### src/rtl/serial_add_if.sv
// serial_add_if: request/response bundle for serial_add_ctrl.
//   Request  : in_valid, in_ready, op[1:0], a[W-1:0], b[W-1:0]
//   Response : out_valid, out_ready, result[W-1:0], cout, ovf
//   Status   : busy
// The master modport is the requester/consumer side; the slave modport is
// the adder controller.
interface serial_add_if #(
  parameter int NBYTES = 4
);
  localparam int W = 8 * NBYTES;

  logic         in_valid;
  logic         in_ready;
  logic [1:0]   op;
  logic [W-1:0] a;
  logic [W-1:0] b;
  logic         out_valid;
  logic         out_ready;
  logic [W-1:0] result;
  logic         cout;
  logic         ovf;
  logic         busy;

  modport master (
    output in_valid, op, a, b, out_ready,
    input  in_ready, out_valid, result, cout, ovf, busy
  );

  modport slave (
    input  in_valid, op, a, b, out_ready,
    output in_ready, out_valid, result, cout, ovf, busy
  );
endinterface

### src/rtl/serial_add_ctrl.sv
// serial_add_ctrl: byte-serial add/subtract/accumulate unit.
// A single 8-bit adder is reused once per RUN cycle, LSB byte first, with
// the carry rippling between cycles through a register.
// Ports:
//   clk   - clock, all state changes on the rising edge
//   rst_n - synchronous active-low reset
//   bus   - serial_add_if slave modport:
//           in_valid/in_ready/op/a/b        request handshake and operands
//           out_valid/out_ready/result/cout/ovf  response handshake and result
//           busy                            high whenever the FSM is not IDLE
// op: 00 = a+b, 01 = a-b, 10 = acc+a, 11 = clear acc (result 0).
module serial_add_ctrl #(
  parameter int NBYTES = 4
) (
  input  logic         clk,
  input  logic         rst_n,
  serial_add_if.slave  bus
);
  localparam int W  = 8 * NBYTES;
  localparam int CW = (NBYTES > 1) ? $clog2(NBYTES) : 1;
  localparam logic [CW-1:0] LAST = CW'(NBYTES - 1);

  typedef enum logic [1:0] {
    IDLE = 2'd0,
    RUN  = 2'd1,
    DONE = 2'd2
  } state_t;

  state_t        state_q;
  logic [CW-1:0] cnt_q;
  logic [W-1:0]  x_q;        // effective left operand, shifted right per byte
  logic [W-1:0]  y_q;        // effective right operand, shifted right per byte
  logic [W-1:0]  work_q;     // partial result, bytes enter from the top
  logic          carry_q;
  logic [W-1:0]  acc_q;
  logic [W-1:0]  result_q;
  logic          cout_q;
  logic          ovf_q;
  logic          out_valid_q;
  logic          in_ready_q;
  logic          busy_q;

  logic [7:0]    sum_d;
  logic          carry_d;
  logic [W-1:0]  work_d;
  logic          ovf_d;

  // The one and only byte adder: 8-bit sum plus carry out.
  function automatic logic [8:0] add8(input logic [7:0] x,
                                      input logic [7:0] y,
                                      input logic       cin);
    return {1'b0, x} + {1'b0, y} + {8'd0, cin};
  endfunction

  always_comb begin
    {carry_d, sum_d} = add8(x_q[7:0], y_q[7:0], carry_q);
    work_d           = W'({sum_d, work_q} >> 8);
    // On the last byte x_q[7]/y_q[7] are the operand sign bits.
    ovf_d            = (x_q[7] == y_q[7]) && (sum_d[7] != x_q[7]);
  end

  always_ff @(posedge clk) begin
    if (!rst_n) begin
      state_q     <= IDLE;
      cnt_q       <= '0;
      x_q         <= '0;
      y_q         <= '0;
      work_q      <= '0;
      carry_q     <= 1'b0;
      acc_q       <= '0;
      result_q    <= '0;
      cout_q      <= 1'b0;
      ovf_q       <= 1'b0;
      out_valid_q <= 1'b0;
      in_ready_q  <= 1'b1;
      busy_q      <= 1'b0;
    end else begin
      case (state_q)
        IDLE: begin
          // in_ready is always high here, so in_valid alone marks an accept.
          if (bus.in_valid) begin
            in_ready_q <= 1'b0;
            busy_q     <= 1'b1;
            cnt_q      <= '0;
            work_q     <= '0;
            case (bus.op)
              2'b00: begin
                x_q     <= bus.a;
                y_q     <= bus.b;
                carry_q <= 1'b0;
                state_q <= RUN;
              end
              2'b01: begin
                // a - b == a + ~b + 1
                x_q     <= bus.a;
                y_q     <= ~bus.b;
                carry_q <= 1'b1;
                state_q <= RUN;
              end
              2'b10: begin
                x_q     <= acc_q;
                y_q     <= bus.a;
                carry_q <= 1'b0;
                state_q <= RUN;
              end
              default: begin
                acc_q       <= '0;
                result_q    <= '0;
                cout_q      <= 1'b0;
                ovf_q       <= 1'b0;
                out_valid_q <= 1'b1;
                state_q     <= DONE;
              end
            endcase
          end
        end

        RUN: begin
          x_q     <= x_q >> 8;
          y_q     <= y_q >> 8;
          carry_q <= carry_d;
          work_q  <= work_d;
          cnt_q   <= cnt_q + 1'b1;
          if (cnt_q == LAST) begin
            cnt_q       <= '0;
            result_q    <= work_d;
            acc_q       <= work_d;
            cout_q      <= carry_d;
            ovf_q       <= ovf_d;
            out_valid_q <= 1'b1;
            state_q     <= DONE;
          end
        end

        DONE: begin
          if (bus.out_ready) begin
            out_valid_q <= 1'b0;
            in_ready_q  <= 1'b1;
            busy_q      <= 1'b0;
            state_q     <= IDLE;
          end
        end

        default: begin
          state_q     <= IDLE;
          out_valid_q <= 1'b0;
          in_ready_q  <= 1'b1;
          busy_q      <= 1'b0;
        end
      endcase
    end
  end

  assign bus.in_ready  = in_ready_q;
  assign bus.out_valid = out_valid_q;
  assign bus.result    = result_q;
  assign bus.cout      = cout_q;
  assign bus.ovf       = ovf_q;
  assign bus.busy      = busy_q;
endmodule

### src/flat_wrapper.sv
// flat-port wrapper written by rule: the top's interface ports become plain ports
module serial_add_ctrl_flat 
#(
  parameter int NBYTES = 4
)
  (clk, rst_n, bus_in_valid, bus_op, bus_a, bus_b, bus_out_ready, bus_in_ready, bus_out_valid, bus_result, bus_cout, bus_ovf, bus_busy);
  serial_add_if #(.NBYTES(NBYTES)) bus_i ();
  input  logic clk;
  input  logic rst_n;
  input wire logic [$bits(bus_i.in_valid)-1:0] bus_in_valid;
  input wire logic [$bits(bus_i.op)-1:0] bus_op;
  input wire logic [$bits(bus_i.a)-1:0] bus_a;
  input wire logic [$bits(bus_i.b)-1:0] bus_b;
  input wire logic [$bits(bus_i.out_ready)-1:0] bus_out_ready;
  output wire logic [$bits(bus_i.in_ready)-1:0] bus_in_ready;
  output wire logic [$bits(bus_i.out_valid)-1:0] bus_out_valid;
  output wire logic [$bits(bus_i.result)-1:0] bus_result;
  output wire logic [$bits(bus_i.cout)-1:0] bus_cout;
  output wire logic [$bits(bus_i.ovf)-1:0] bus_ovf;
  output wire logic [$bits(bus_i.busy)-1:0] bus_busy;
  assign bus_i.in_valid = bus_in_valid;
  assign bus_i.op = bus_op;
  assign bus_i.a = bus_a;
  assign bus_i.b = bus_b;
  assign bus_i.out_ready = bus_out_ready;
  assign bus_in_ready = bus_i.in_ready;
  assign bus_out_valid = bus_i.out_valid;
  assign bus_result = bus_i.result;
  assign bus_cout = bus_i.cout;
  assign bus_ovf = bus_i.ovf;
  assign bus_busy = bus_i.busy;
  serial_add_ctrl #(.NBYTES(NBYTES)) u_core (.clk(clk), .rst_n(rst_n), .bus(bus_i));
endmodule
### config.mk
export PLATFORM = ihp-sg13g2
export DESIGN_NAME = serial_add_ctrl_flat
export DESIGN_NICKNAME = d
export VERILOG_FILES = /design/src/rtl/serial_add_if.sv /design/src/rtl/serial_add_ctrl.sv /design/src/flat_wrapper.sv
export SDC_FILE = /design/constraint.sdc
export NUM_CORES = 1
export LEC_CHECK = 0
export BUFFER_PORTS_ARGS = -buffer_cell sg13g2_buf_2
export CELL_PAD_IN_SITES_DETAIL_PLACEMENT = 1
export CELL_PAD_IN_SITES_GLOBAL_PLACEMENT = 1
export CORE_MARGIN = 22
export CORE_UTILIZATION = 40
export CTS_CLUSTER_DIAMETER = 60
export CTS_CLUSTER_SIZE = 5
export DETAILED_ROUTE_END_ITERATION = 16
export PLACE_DENSITY = 0.81
export SLEW_MARGIN = 0
export SYNTH_ARGS = -nofsm -noshare
export SYNTH_HDL_FRONTEND = slang
export SYNTH_SLANG_ARGS = --single-unit
### constraint.sdc
create_clock -name clk -period 2.41 [get_ports clk]
set_clock_uncertainty 0.2 [all_clocks]
set_input_delay 0.241 -clock clk [delete_from_list [all_inputs] [get_ports clk]]
set_output_delay 0.241 -clock clk [all_outputs]
set_load 0.05 [all_outputs]
==> run summary, run 1 <==
Die X: 234.8 µm
Routed WL: 39040 µm
Syn Area/Cell: 15.49 µm²
Metal2 WL: 20850 µm
Worst Setup Path Type: reg -> reg
Post-route DRC: 0
CP Launch Type: flip-flop
DR WL Metal4: 1310 µm
Synth Instances: 940
Total grt overflow: 0
Period utilization: 0.7794
Synth cell types: 30
Top_reg_cell synth: dfrbpq_1
Worst-Margin Slew: 0.3687 ns
Vias per inst: 5.938
Setup Buffers After CTS: 0
Status: finished with violations
Initial antenna violation count: 0
Clock Sinks: 130
Flop2flop setup slack: 0.53 ns
Hold Crit Class: in -> reg
CTS tree: built
Critical path arrival: 1.92 ns
HPWL Detailed: 31480 µm
Crit path capture type: flip-flop
Total number of yosys warnings: 1
Placer's final routability congestion estimate: 0.5250
Cell Area, Synth: 14560 µm²
# fillers: 2516
Peak supply drop: 0.006765 V
Initial Util: 0.4044
Final Hold Violating Endpoints: 0
Die area: 55140 µm²
Number of cells on the worst hold path: 4
Finished Core Util: 0.5023
Core ar.: 36020 µm²
Largest net degree at the start of global routing: 17
Antenna Nets Post-Route: 0
Pwr dens: 368.4 nW/µm²
Clock latency on the worst-skew pair: 0.37 ns
Net count, final: 1328
Fmax: 532.4 MHz
Max-slew violations: 0
Die Ht: 234.8 µm
FF-to-FF path depth: 8
Routed wl Metal3: 16870 µm
Post-route cell area: 18090 µm²
Total GRT Usage: 0.09445
Multi-input logic area: 7308 µm²
Setup TNS: 0 ns
Io pins: 107
Hold path start: bus_a[28]
RR Startpoint: u_core.state_q[0]
Worst-path clk slew: 0.03 ns
WHS Endpoint: u_core.x_q[28]
RSZ-0062 raised after global routing: no
Global-route wire length before repair: 58330 µm
WP data required: 2.45 ns
Pleak: 1097 nW
WL per Instance: 31.03 µm
Tapcell count: 0
Number of synthesized register bits: 130
Clock buffer depth: 3
Setup violators final: 0
Number of diodes: 0
Rows: 50
Layout Area Growth over Synthesis: 24.22%
Sequential share of the synthesized area: 0.4373
Port-buffer cells: 106
Share of layout cells above drive strength 1: 0.1272
Max Cap Viol: 0
Commonest non-fill, non-tap cells in the layout: 130 x nand2_1, 130 x dfrbpq_1, 130 x tiehi, 111 x buf_1, 107 x buf_2
Register area: 6369 µm²
DR vias: 7470
Dpl cell area: 16450 µm²
Failing checks: max-fanout violations
Slew HR: 0.8530
Root Driver: buf_8
Iter 0 DRT Violations: 365
Crit path from: u_core.state_q[0]
RR Endpoint: u_core.acc_q[25]
H-tree levels: 5
Fin crit period: 1.878 ns
Pins over their fanout limit: 1
Vias in the first global route: 7862
Clock buffer count from CTS: 49
Crit Path Max Fanout: 8
DRT Pass-1 Iters: 4
Yosys cell counts, drive strengths merged, types with 8 or more instances:
library cell	count	area [µm²]
inv	9	48.99
a21oi	101	927.2
o21ai	52	471.7
nor2b	31	281.2
or2	8	72.58
nor2	97	707.6
and2	10	90.72
xor2	12	174.2
xnor2	32	464.5
dfrbpq	130	6369
buf	88	831.0
mux2	89	1615
a221oi	12	174.2
nand2	130	943.5
nand3	52	471.7
a22oi	33	358.0
nor3	26	235.9
state kept, by name, indices dropped and copies added (netlist names):
| name | flops |
|---|---|
| u_core.y_q | 32 |
| u_core.bus.in_ready | 1 |
| u_core.bus.busy | 1 |
| u_core.acc_q | 32 |
| u_core.carry_q | 1 |
| u_core.x_q | 32 |
| u_core.bus.ovf | 1 |
| u_core.work_q | 24 |
| u_core.state_q | 2 |
| u_core.bus.cout | 1 |
| u_core.bus.out_valid | 1 |
| u_core.cnt_q | 2 |
final cells by class:
cell class	instances	area share
clock buffers	49	0.08314
clock inverters	2	0.0006017
inverters	9	0.002708
multi-input cells	712	0.4040
flip-flops and latches	130	0.3520
tie cells	130	0.05215
repair buffers	226	0.1054
through the flow:
step	power (mW)	hold slack [ns]	worst slack [ns]	instances
finish	6.664	0.02162	0.5316	1258
global route	6.863	0.02471	0.3808	1258
CTS	6.663	0.002959	0.5196	1257
detailed placement	3.856	0.09035	0.5101	1199
global placement	3.834	0.08543	0.5706	1199
floorplan	3.635	0.07333	1.009	1069
metal layers:
metal	vias to the layer above	GRT usage	share of wire
Metal1	3863	-	-
Metal2	3437	0.2424	0.53
Metal3	167	0.1443	0.43
Metal4	3	0.002321	0.034
Metal5	-	0	0.00020
logic make-up after synthesis:
group / after synthesis / share of synthesized area
xor+xnor: 44 / 0.04386
mux: 89 / 0.1109
flops: 130 / 0.4373
simple gates: 376 / 0.2099
compound gates: 203 / 0.1371
other cells: 1 / 0.0004984
buf+inv: 97 / 0.06043
report_power, final:
part / internal, mW / switching, mW
logic: 0.298 / 0.427
registers: 3.06 / 0.0749
clock network: 1.97 / 0.836
critical path, stage by stage, from the launching register on:
cell and delay [ns]:
dfrbpq_1 0.24, buf_1 0.14, nand3b_1 0.22, a221oi_1 0.20
buf_1 0.17, buf_1 0.17, buf_1 0.17, nand3_1 0.13
a21oi_1 0.10
worst max-delay path by stage:
stage / to / slack, ns / depth (start not counted)
CTS: u_core.acc_q[25] / 0.52 / 8
global placement: u_core.y_q[16] / 0.57 / 10
floorplan: u_core.work_q[31] / 1.01 / 6
detailed placement: u_core.y_q[15] / 0.51 / 10
finish: u_core.acc_q[25] / 0.53 / 8
global route: u_core.acc_q[25] / 0.38 / 8
timing repair:
| action | 4_1_cts | 5_1_grt |
|---|---|---|
| gates resized for setup | 0 | 0 |
| hold buffers | 7 | 1 |
| hold endpoints to repair | 11 | 1 |
Power figures use the tool's default switching activity.
==> run 2: changes to the inputs <==
==> constraint.sdc (replaced) <==
create_clock -name clk -period 1.84 [get_ports clk]
set_clock_uncertainty 0.2 [all_clocks]
set_input_delay 0.184 -clock clk [delete_from_list [all_inputs] [get_ports clk]]
set_output_delay 0.184 -clock clk [all_outputs]
set_load 0.05 [all_outputs]
==> run 2 against run 1 <==
Compared with the run above: the run still ends with max-fanout violations unresolved; first-iteration DRC count is 1.1% higher; non-clock buffer count is 29 higher; final area is 2.4% higher; global-route usage is 0.15 points higher.
==> run summary, run 2 (same netlist as run 1, synthesis figures left out) <==
Status: finished with violations
Failing checks: max-fanout violations
Period utilization: 0.8886
DRT Pass-1 Iters: 4
CTS tree: built
Rows: 50
Fmax: 611.6 MHz
Layout Area Growth over Synthesis: 27.23%
Worst Setup Path Type: reg -> reg
Worst-Margin Slew: 0.3153 ns
CP top delay family: compound AO/OA/AOI/OAI gates
Commonest non-fill, non-tap cells in the layout: 130 x nand2_1, 130 x dfrbpq_1, 130 x tiehi, 122 x buf_2, 106 x buf_1
WHS Endpoint: u_core.x_q[2]
Number of diodes: 0
Clock latency on the worst-skew pair: 0.37 ns
Io pins: 107
RR Endpoint: u_core.work_q[31]
Crit Path Max Fanout: 8
Iter 0 DRT Violations: 369
Number of cells on the worst hold path: 6
Port-buffer cells: 106
Net count, final: 1357
Clock buffer depth: 3
Routed WL: 39700 µm
Post-route DRC: 0
CP max stage delay: 0.25 ns
RSZ-0062 raised after global routing: no
CP Launch Type: flip-flop
Setup violators final: 0
Flop2flop setup slack: 0.20 ns
RR Startpoint: u_core.x_q[0]
Power Total: 8.771 mW
Total grt overflow: 0
H-tree levels: 5
WL per Instance: 30.84 µm
Die X: 234.8 µm
Hold Crit Class: in -> reg
Setup Slack @ Placement: 0.2166 ns
Total GRT Usage: 0.09595
CP most frequent cell: a221oi_1
Pwr dens: 473.3 nW/µm²
FF-to-FF path depth: 6
Crit path capture type: flip-flop
Max Cap Viol: 0
Peak supply drop: 0.006291 V
Hold path start: bus_a[2]
Core ar.: 36020 µm²
Initial Util: 0.4044
Vias per inst: 5.866
Tapcell count: 0
Vias in the first global route: 7964
Clock buffer count from CTS: 49
Worst Setup Slack, final: 0.2049 ns
Die Ht: 234.8 µm
Die area: 55140 µm²
Root Driver: buf_8
Global-route wire length before repair: 59270 µm
WP data required: 1.86 ns
Antenna Nets Post-Route: 0
WP buf/inv: 1
Clock Sinks: 130
Largest net degree at the start of global routing: 17
Finished Core Util: 0.5145
Worst-path clk slew: 0.03 ns
HPWL Detailed: 31730 µm
Fin crit period: 1.635 ns
Critical path arrival: 1.66 ns
Placer's final routability congestion estimate: 0.5222
Critical path, cell by cell: o21ai_1 > a21o_2 > a221oi_1 > buf_1 > mux2_1 > a221oi_1
DR vias: 7550
CTS resizes: 0
Pins over their fanout limit: 1
Slew HR: 0.8743
Largest registers: u_core.acc_q: 32 flops, u_core.x_q: 32 flops, u_core.y_q: 32 flops
Max-slew violations: 0
Final Hold Violating Endpoints: 0
Share of layout cells above drive strength 1: 0.1391
Setup TNS: 0 ns
Critical path's slowest cell: dfrbpq_1
Pleak: 1069 nW
Initial antenna violation count: 0
-- run 2: cell types whose count changed in the layout (fill, tap and decap cells not counted) --
cell,delta
buf_1,-5
buf_8,+4
dlygate4sd3_1,+15
buf_2,+15
-- run 2: area by class of cell --
| cell class | instances | area [µm²] |
|---|---|---|
| clock buffers | 49 | 1504 |
| clock inverters | 2 | 10.89 |
| inverters | 9 | 48.99 |
| fillers | 2520 | 17490 |
| tie cells | 130 | 943.5 |
| flip-flops and latches | 130 | 6369 |
| repair buffers | 255 | 2346 |
| multi-input cells | 712 | 7308 |
-- run 2: worst max path at each step --
stage | to | startpoint | cells past startpoint
CTS | u_core.work_q[31] | u_core.y_q[0] | 6
global route | u_core.work_q[29] | u_core.y_q[0] | 6
global placement | u_core.work_q[31] | u_core.y_q[0] | 6
detailed placement | u_core.work_q[31] | u_core.y_q[0] | 6
finish | u_core.work_q[31] | u_core.x_q[0] | 6
floorplan | u_core.work_q[31] | u_core.y_q[0] | 6
-- run 2: timing repair --
item / 4_1_cts / 5_1_grt
endpoints found under the hold margin: 28 / 0
setup buffers: 0 / 0
hold buffers: 23 / 0
-- run 2: power by group --
group / internal [mW] / switching, mW
Combinational: 0.432 / 0.569
Sequential: 4.01 / 0.0955
Clock: 2.58 / 1.09
Total: 7.01 / 1.76
-- run 2: routing by layer --
metal / vias to the layer above / routed length (µm) / GRT usage
Metal5: - / 0 / 0
Metal4: 0 / 1067 / 0.001200
Metal3: 130 / 16830 / 0.1458
Metal2: 3500 / 21800 / 0.2483
Metal1: 3920 / - / -
-- run 2: worst register-to-register path, delay by kind of cell (launching register included) --
family / cells / stage delay (ns)
buffers and inverters: 1 / 0.21
AO/OA/AOI/OAI: 4 / 0.63
multiplexers: 1 / 0.20
flip-flops: 1 / 0.25
-- run 2: stage by stage --
step	cells	area (µm²)	hold slack, ns
finish	1287	18530	0.01835
global route	1287	18530	0.01132
CTS	1287	18530	0.001691
detailed placement	1213	16640	0.09129
global placement	1213	16640	0.08769
floorplan	1069	15500	0.07333
==> run 3: changes to the inputs <==
--- a/config.mk
+++ b/config.mk
@@ -5,7 +5,7 @@
 export SDC_FILE = /design/constraint.sdc
 export NUM_CORES = 1
 export LEC_CHECK = 0
-export BUFFER_PORTS_ARGS = -buffer_cell sg13g2_buf_2
+export BUFFER_PORTS_ARGS = -buffer_cell sg13g2_buf_4
 export CELL_PAD_IN_SITES_DETAIL_PLACEMENT = 1
 export CELL_PAD_IN_SITES_GLOBAL_PLACEMENT = 1
 export CORE_MARGIN = 22
==> run 3 against run 2 <==
Compared with the run above: highest routed layer is now Metal5; wire length is 2.1% higher; worst setup slack worse by 0.059 ns; global-route usage is 0.19 points higher; die area stayed put; critical endpoint is now u_core.acc_q[8]; via count is 1.3% higher; the run still ends with max-fanout violations unresolved; critical path type unchanged; critical path depth is 1 higher; count of clock-buffer cells in the layout stayed put.
==> run summary, run 3 (same netlist as run 1, synthesis figures left out) <==
Status: finished with violations
Failing checks: max-fanout violations
Setup TNS: 0 ns
Number of diodes: 0
WP buf/inv: 2
WHS Endpoint: u_core.x_q[20]
CP most frequent cell: buf_1
Total grt overflow: 0
Hold path start: bus_a[20]
Tightest hold margin: 0.01495 ns
Post-route cell area: 19130 µm²
Crit Path Max Fanout: 8
Max Cap Viol: 0
Largest registers: u_core.acc_q: 32 flops, u_core.x_q: 32 flops, u_core.y_q: 32 flops
Critical path, cell by cell: nand3b_1 > nand3_1 > nand2b_1 > buf_1 > buf_1 > nand2_1 > a21oi_1
Io pins: 107
Die Ht: 234.8 µm
Power Total: 8.822 mW
Flop2flop setup slack: 0.15 ns
Antenna Nets Post-Route: 0
Worst-Margin Slew: 0.3138 ns
Total GRT Usage: 0.09784
Iter 0 DRT Violations: 411
RR Endpoint: u_core.acc_q[8]
Initial antenna violation count: 0
CTS tree: built
FF-to-FF path depth: 7
Finished Core Util: 0.5311
Hold Crit Class: in -> reg
Tapcell count: 0
Root Driver: buf_8
DRT Pass-1 Iters: 4
CP Launch Type: flip-flop
WL per Instance: 31.53 µm
Net count, final: 1356
CP top delay family: simple AND/OR/NAND/NOR gates
Post-route DRC: 0
Max-slew violations: 0
Dpl cell area: 17190 µm²
Largest net degree at the start of global routing: 17
Vias in the first global route: 8077
Share of layout cells above drive strength 1: 0.1376
Non-filler cells, final: 1286
P_sw: 1.765 mW
Placer's final routability congestion estimate: 0.5231
Worst Setup Slack, final: 0.1461 ns
Commonest non-fill, non-tap cells in the layout: 130 x nand2_1, 130 x dfrbpq_1, 130 x tiehi, 107 x buf_4, 104 x buf_1
Clock Sinks: 130
Fmax: 590.3 MHz
Vias per inst: 5.946
Worst-path clk slew: 0.03 ns
RR Startpoint: u_core.state_q[0]
H-tree levels: 5
Critical path's slowest cell: dfrbpq_1
Rows: 50
Final Hold Violating Endpoints: 0
WP data required: 1.87 ns
Layout Area Growth over Synthesis: 31.34%
Routed WL: 40540 µm
Clock power frac: 0.415
Clock latency on the worst-skew pair: 0.37 ns
Die area: 55140 µm²
Critical path arrival: 1.73 ns
RSZ-0062 raised after global routing: no
Pwr dens: 461.2 nW/µm²
HPWL Detailed: 31970 µm
Clock buffer depth: 3
Inst Count DP: 1209
Number of cells on the worst hold path: 6
Sw Share: 0.2000
Power share of the combinational group: 0.120
Clock buffer count from CTS: 49
Setup Buffers After CTS: 0
Sequential share of power: 0.466
CP max stage delay: 0.27 ns
Pins over their fanout limit: 1
Internal power: 7.056 mW
Setup Slack @ Placement: 0.09540 ns
Worst Setup Path Type: reg -> reg
Setup violators final: 0
Global-route wire length before repair: 60470 µm
Crit path capture type: flip-flop
Core ar.: 36020 µm²
Pleak: 1052 nW
Peak supply drop: 0.01096 V
Initial Util: 0.4044
Period utilization: 0.9206
Port-buffer cells: 106
Fin crit period: 1.694 ns
DR vias: 7647
Slew HR: 0.8749
Die X: 234.8 µm
## run 3: cell types whose count changed in the layout (fill, tap and decap cells not counted)
cell and change:
buf_2 -109, buf_4 +107, dlygate4sd3_1 +3, buf_1 -2
## run 3: worst reg2reg max path, delay by kind of cell (launching register included)
kind	cells	stage delay, ns
flip-flops	1	0.27
buffers and inverters	2	0.43
AND/OR/NAND/NOR	4	0.56
AO/OA/AOI/OAI	1	0.10
## run 3: what timing repair did
item,4_1_cts,5_1_grt
setup endpoints to repair,0,0
hold endpoints to repair,28,0
gates resized for setup,0,0
hold buffers,26,0
## run 3: worst max-delay path by stage
stage,start,end,cells past startpoint
floorplan,u_core.y_q[0],u_core.work_q[31],6
global placement,bus_op[0],u_core.y_q[17],8
detailed placement,bus_op[0],u_core.y_q[14],8
CTS,u_core.state_q[0],u_core.acc_q[8],7
global route,u_core.state_q[0],u_core.acc_q[8],7
finish,u_core.state_q[0],u_core.acc_q[8],7
## run 3: layer usage
metal	global-route usage	wire, µm
Metal2	0.2567	22160
Metal3	0.1451	17040
Metal4	0.002481	1349
Metal5	0	1
## run 3: power groups by stage
stage          clock [mW]  combinational (mW)  sequential (mW)
2_1_floorplan           0               0.680             4.08
3_3_place_gp            0               0.967             4.13
3_5_place_dp            0               0.987             4.14
4_1_cts              3.67                1.04             4.11
5_1_grt              3.81                1.15             4.12
6_report             3.66                1.06             4.11
## run 3: cell type report
| type | instances | area, µm² |
|---|---|---|
| Timing Repair Buffer | 254 | 2945 |
| Clock inverter | 2 | 10.89 |
| Multi-Input combinational cell | 712 | 7308 |
| Tie cell | 130 | 943.5 |
| Inverter | 9 | 48.99 |
| Fill cell | 2459 | 16890 |
| Clock buffer | 49 | 1504 |
| Sequential cell | 130 | 6369 |
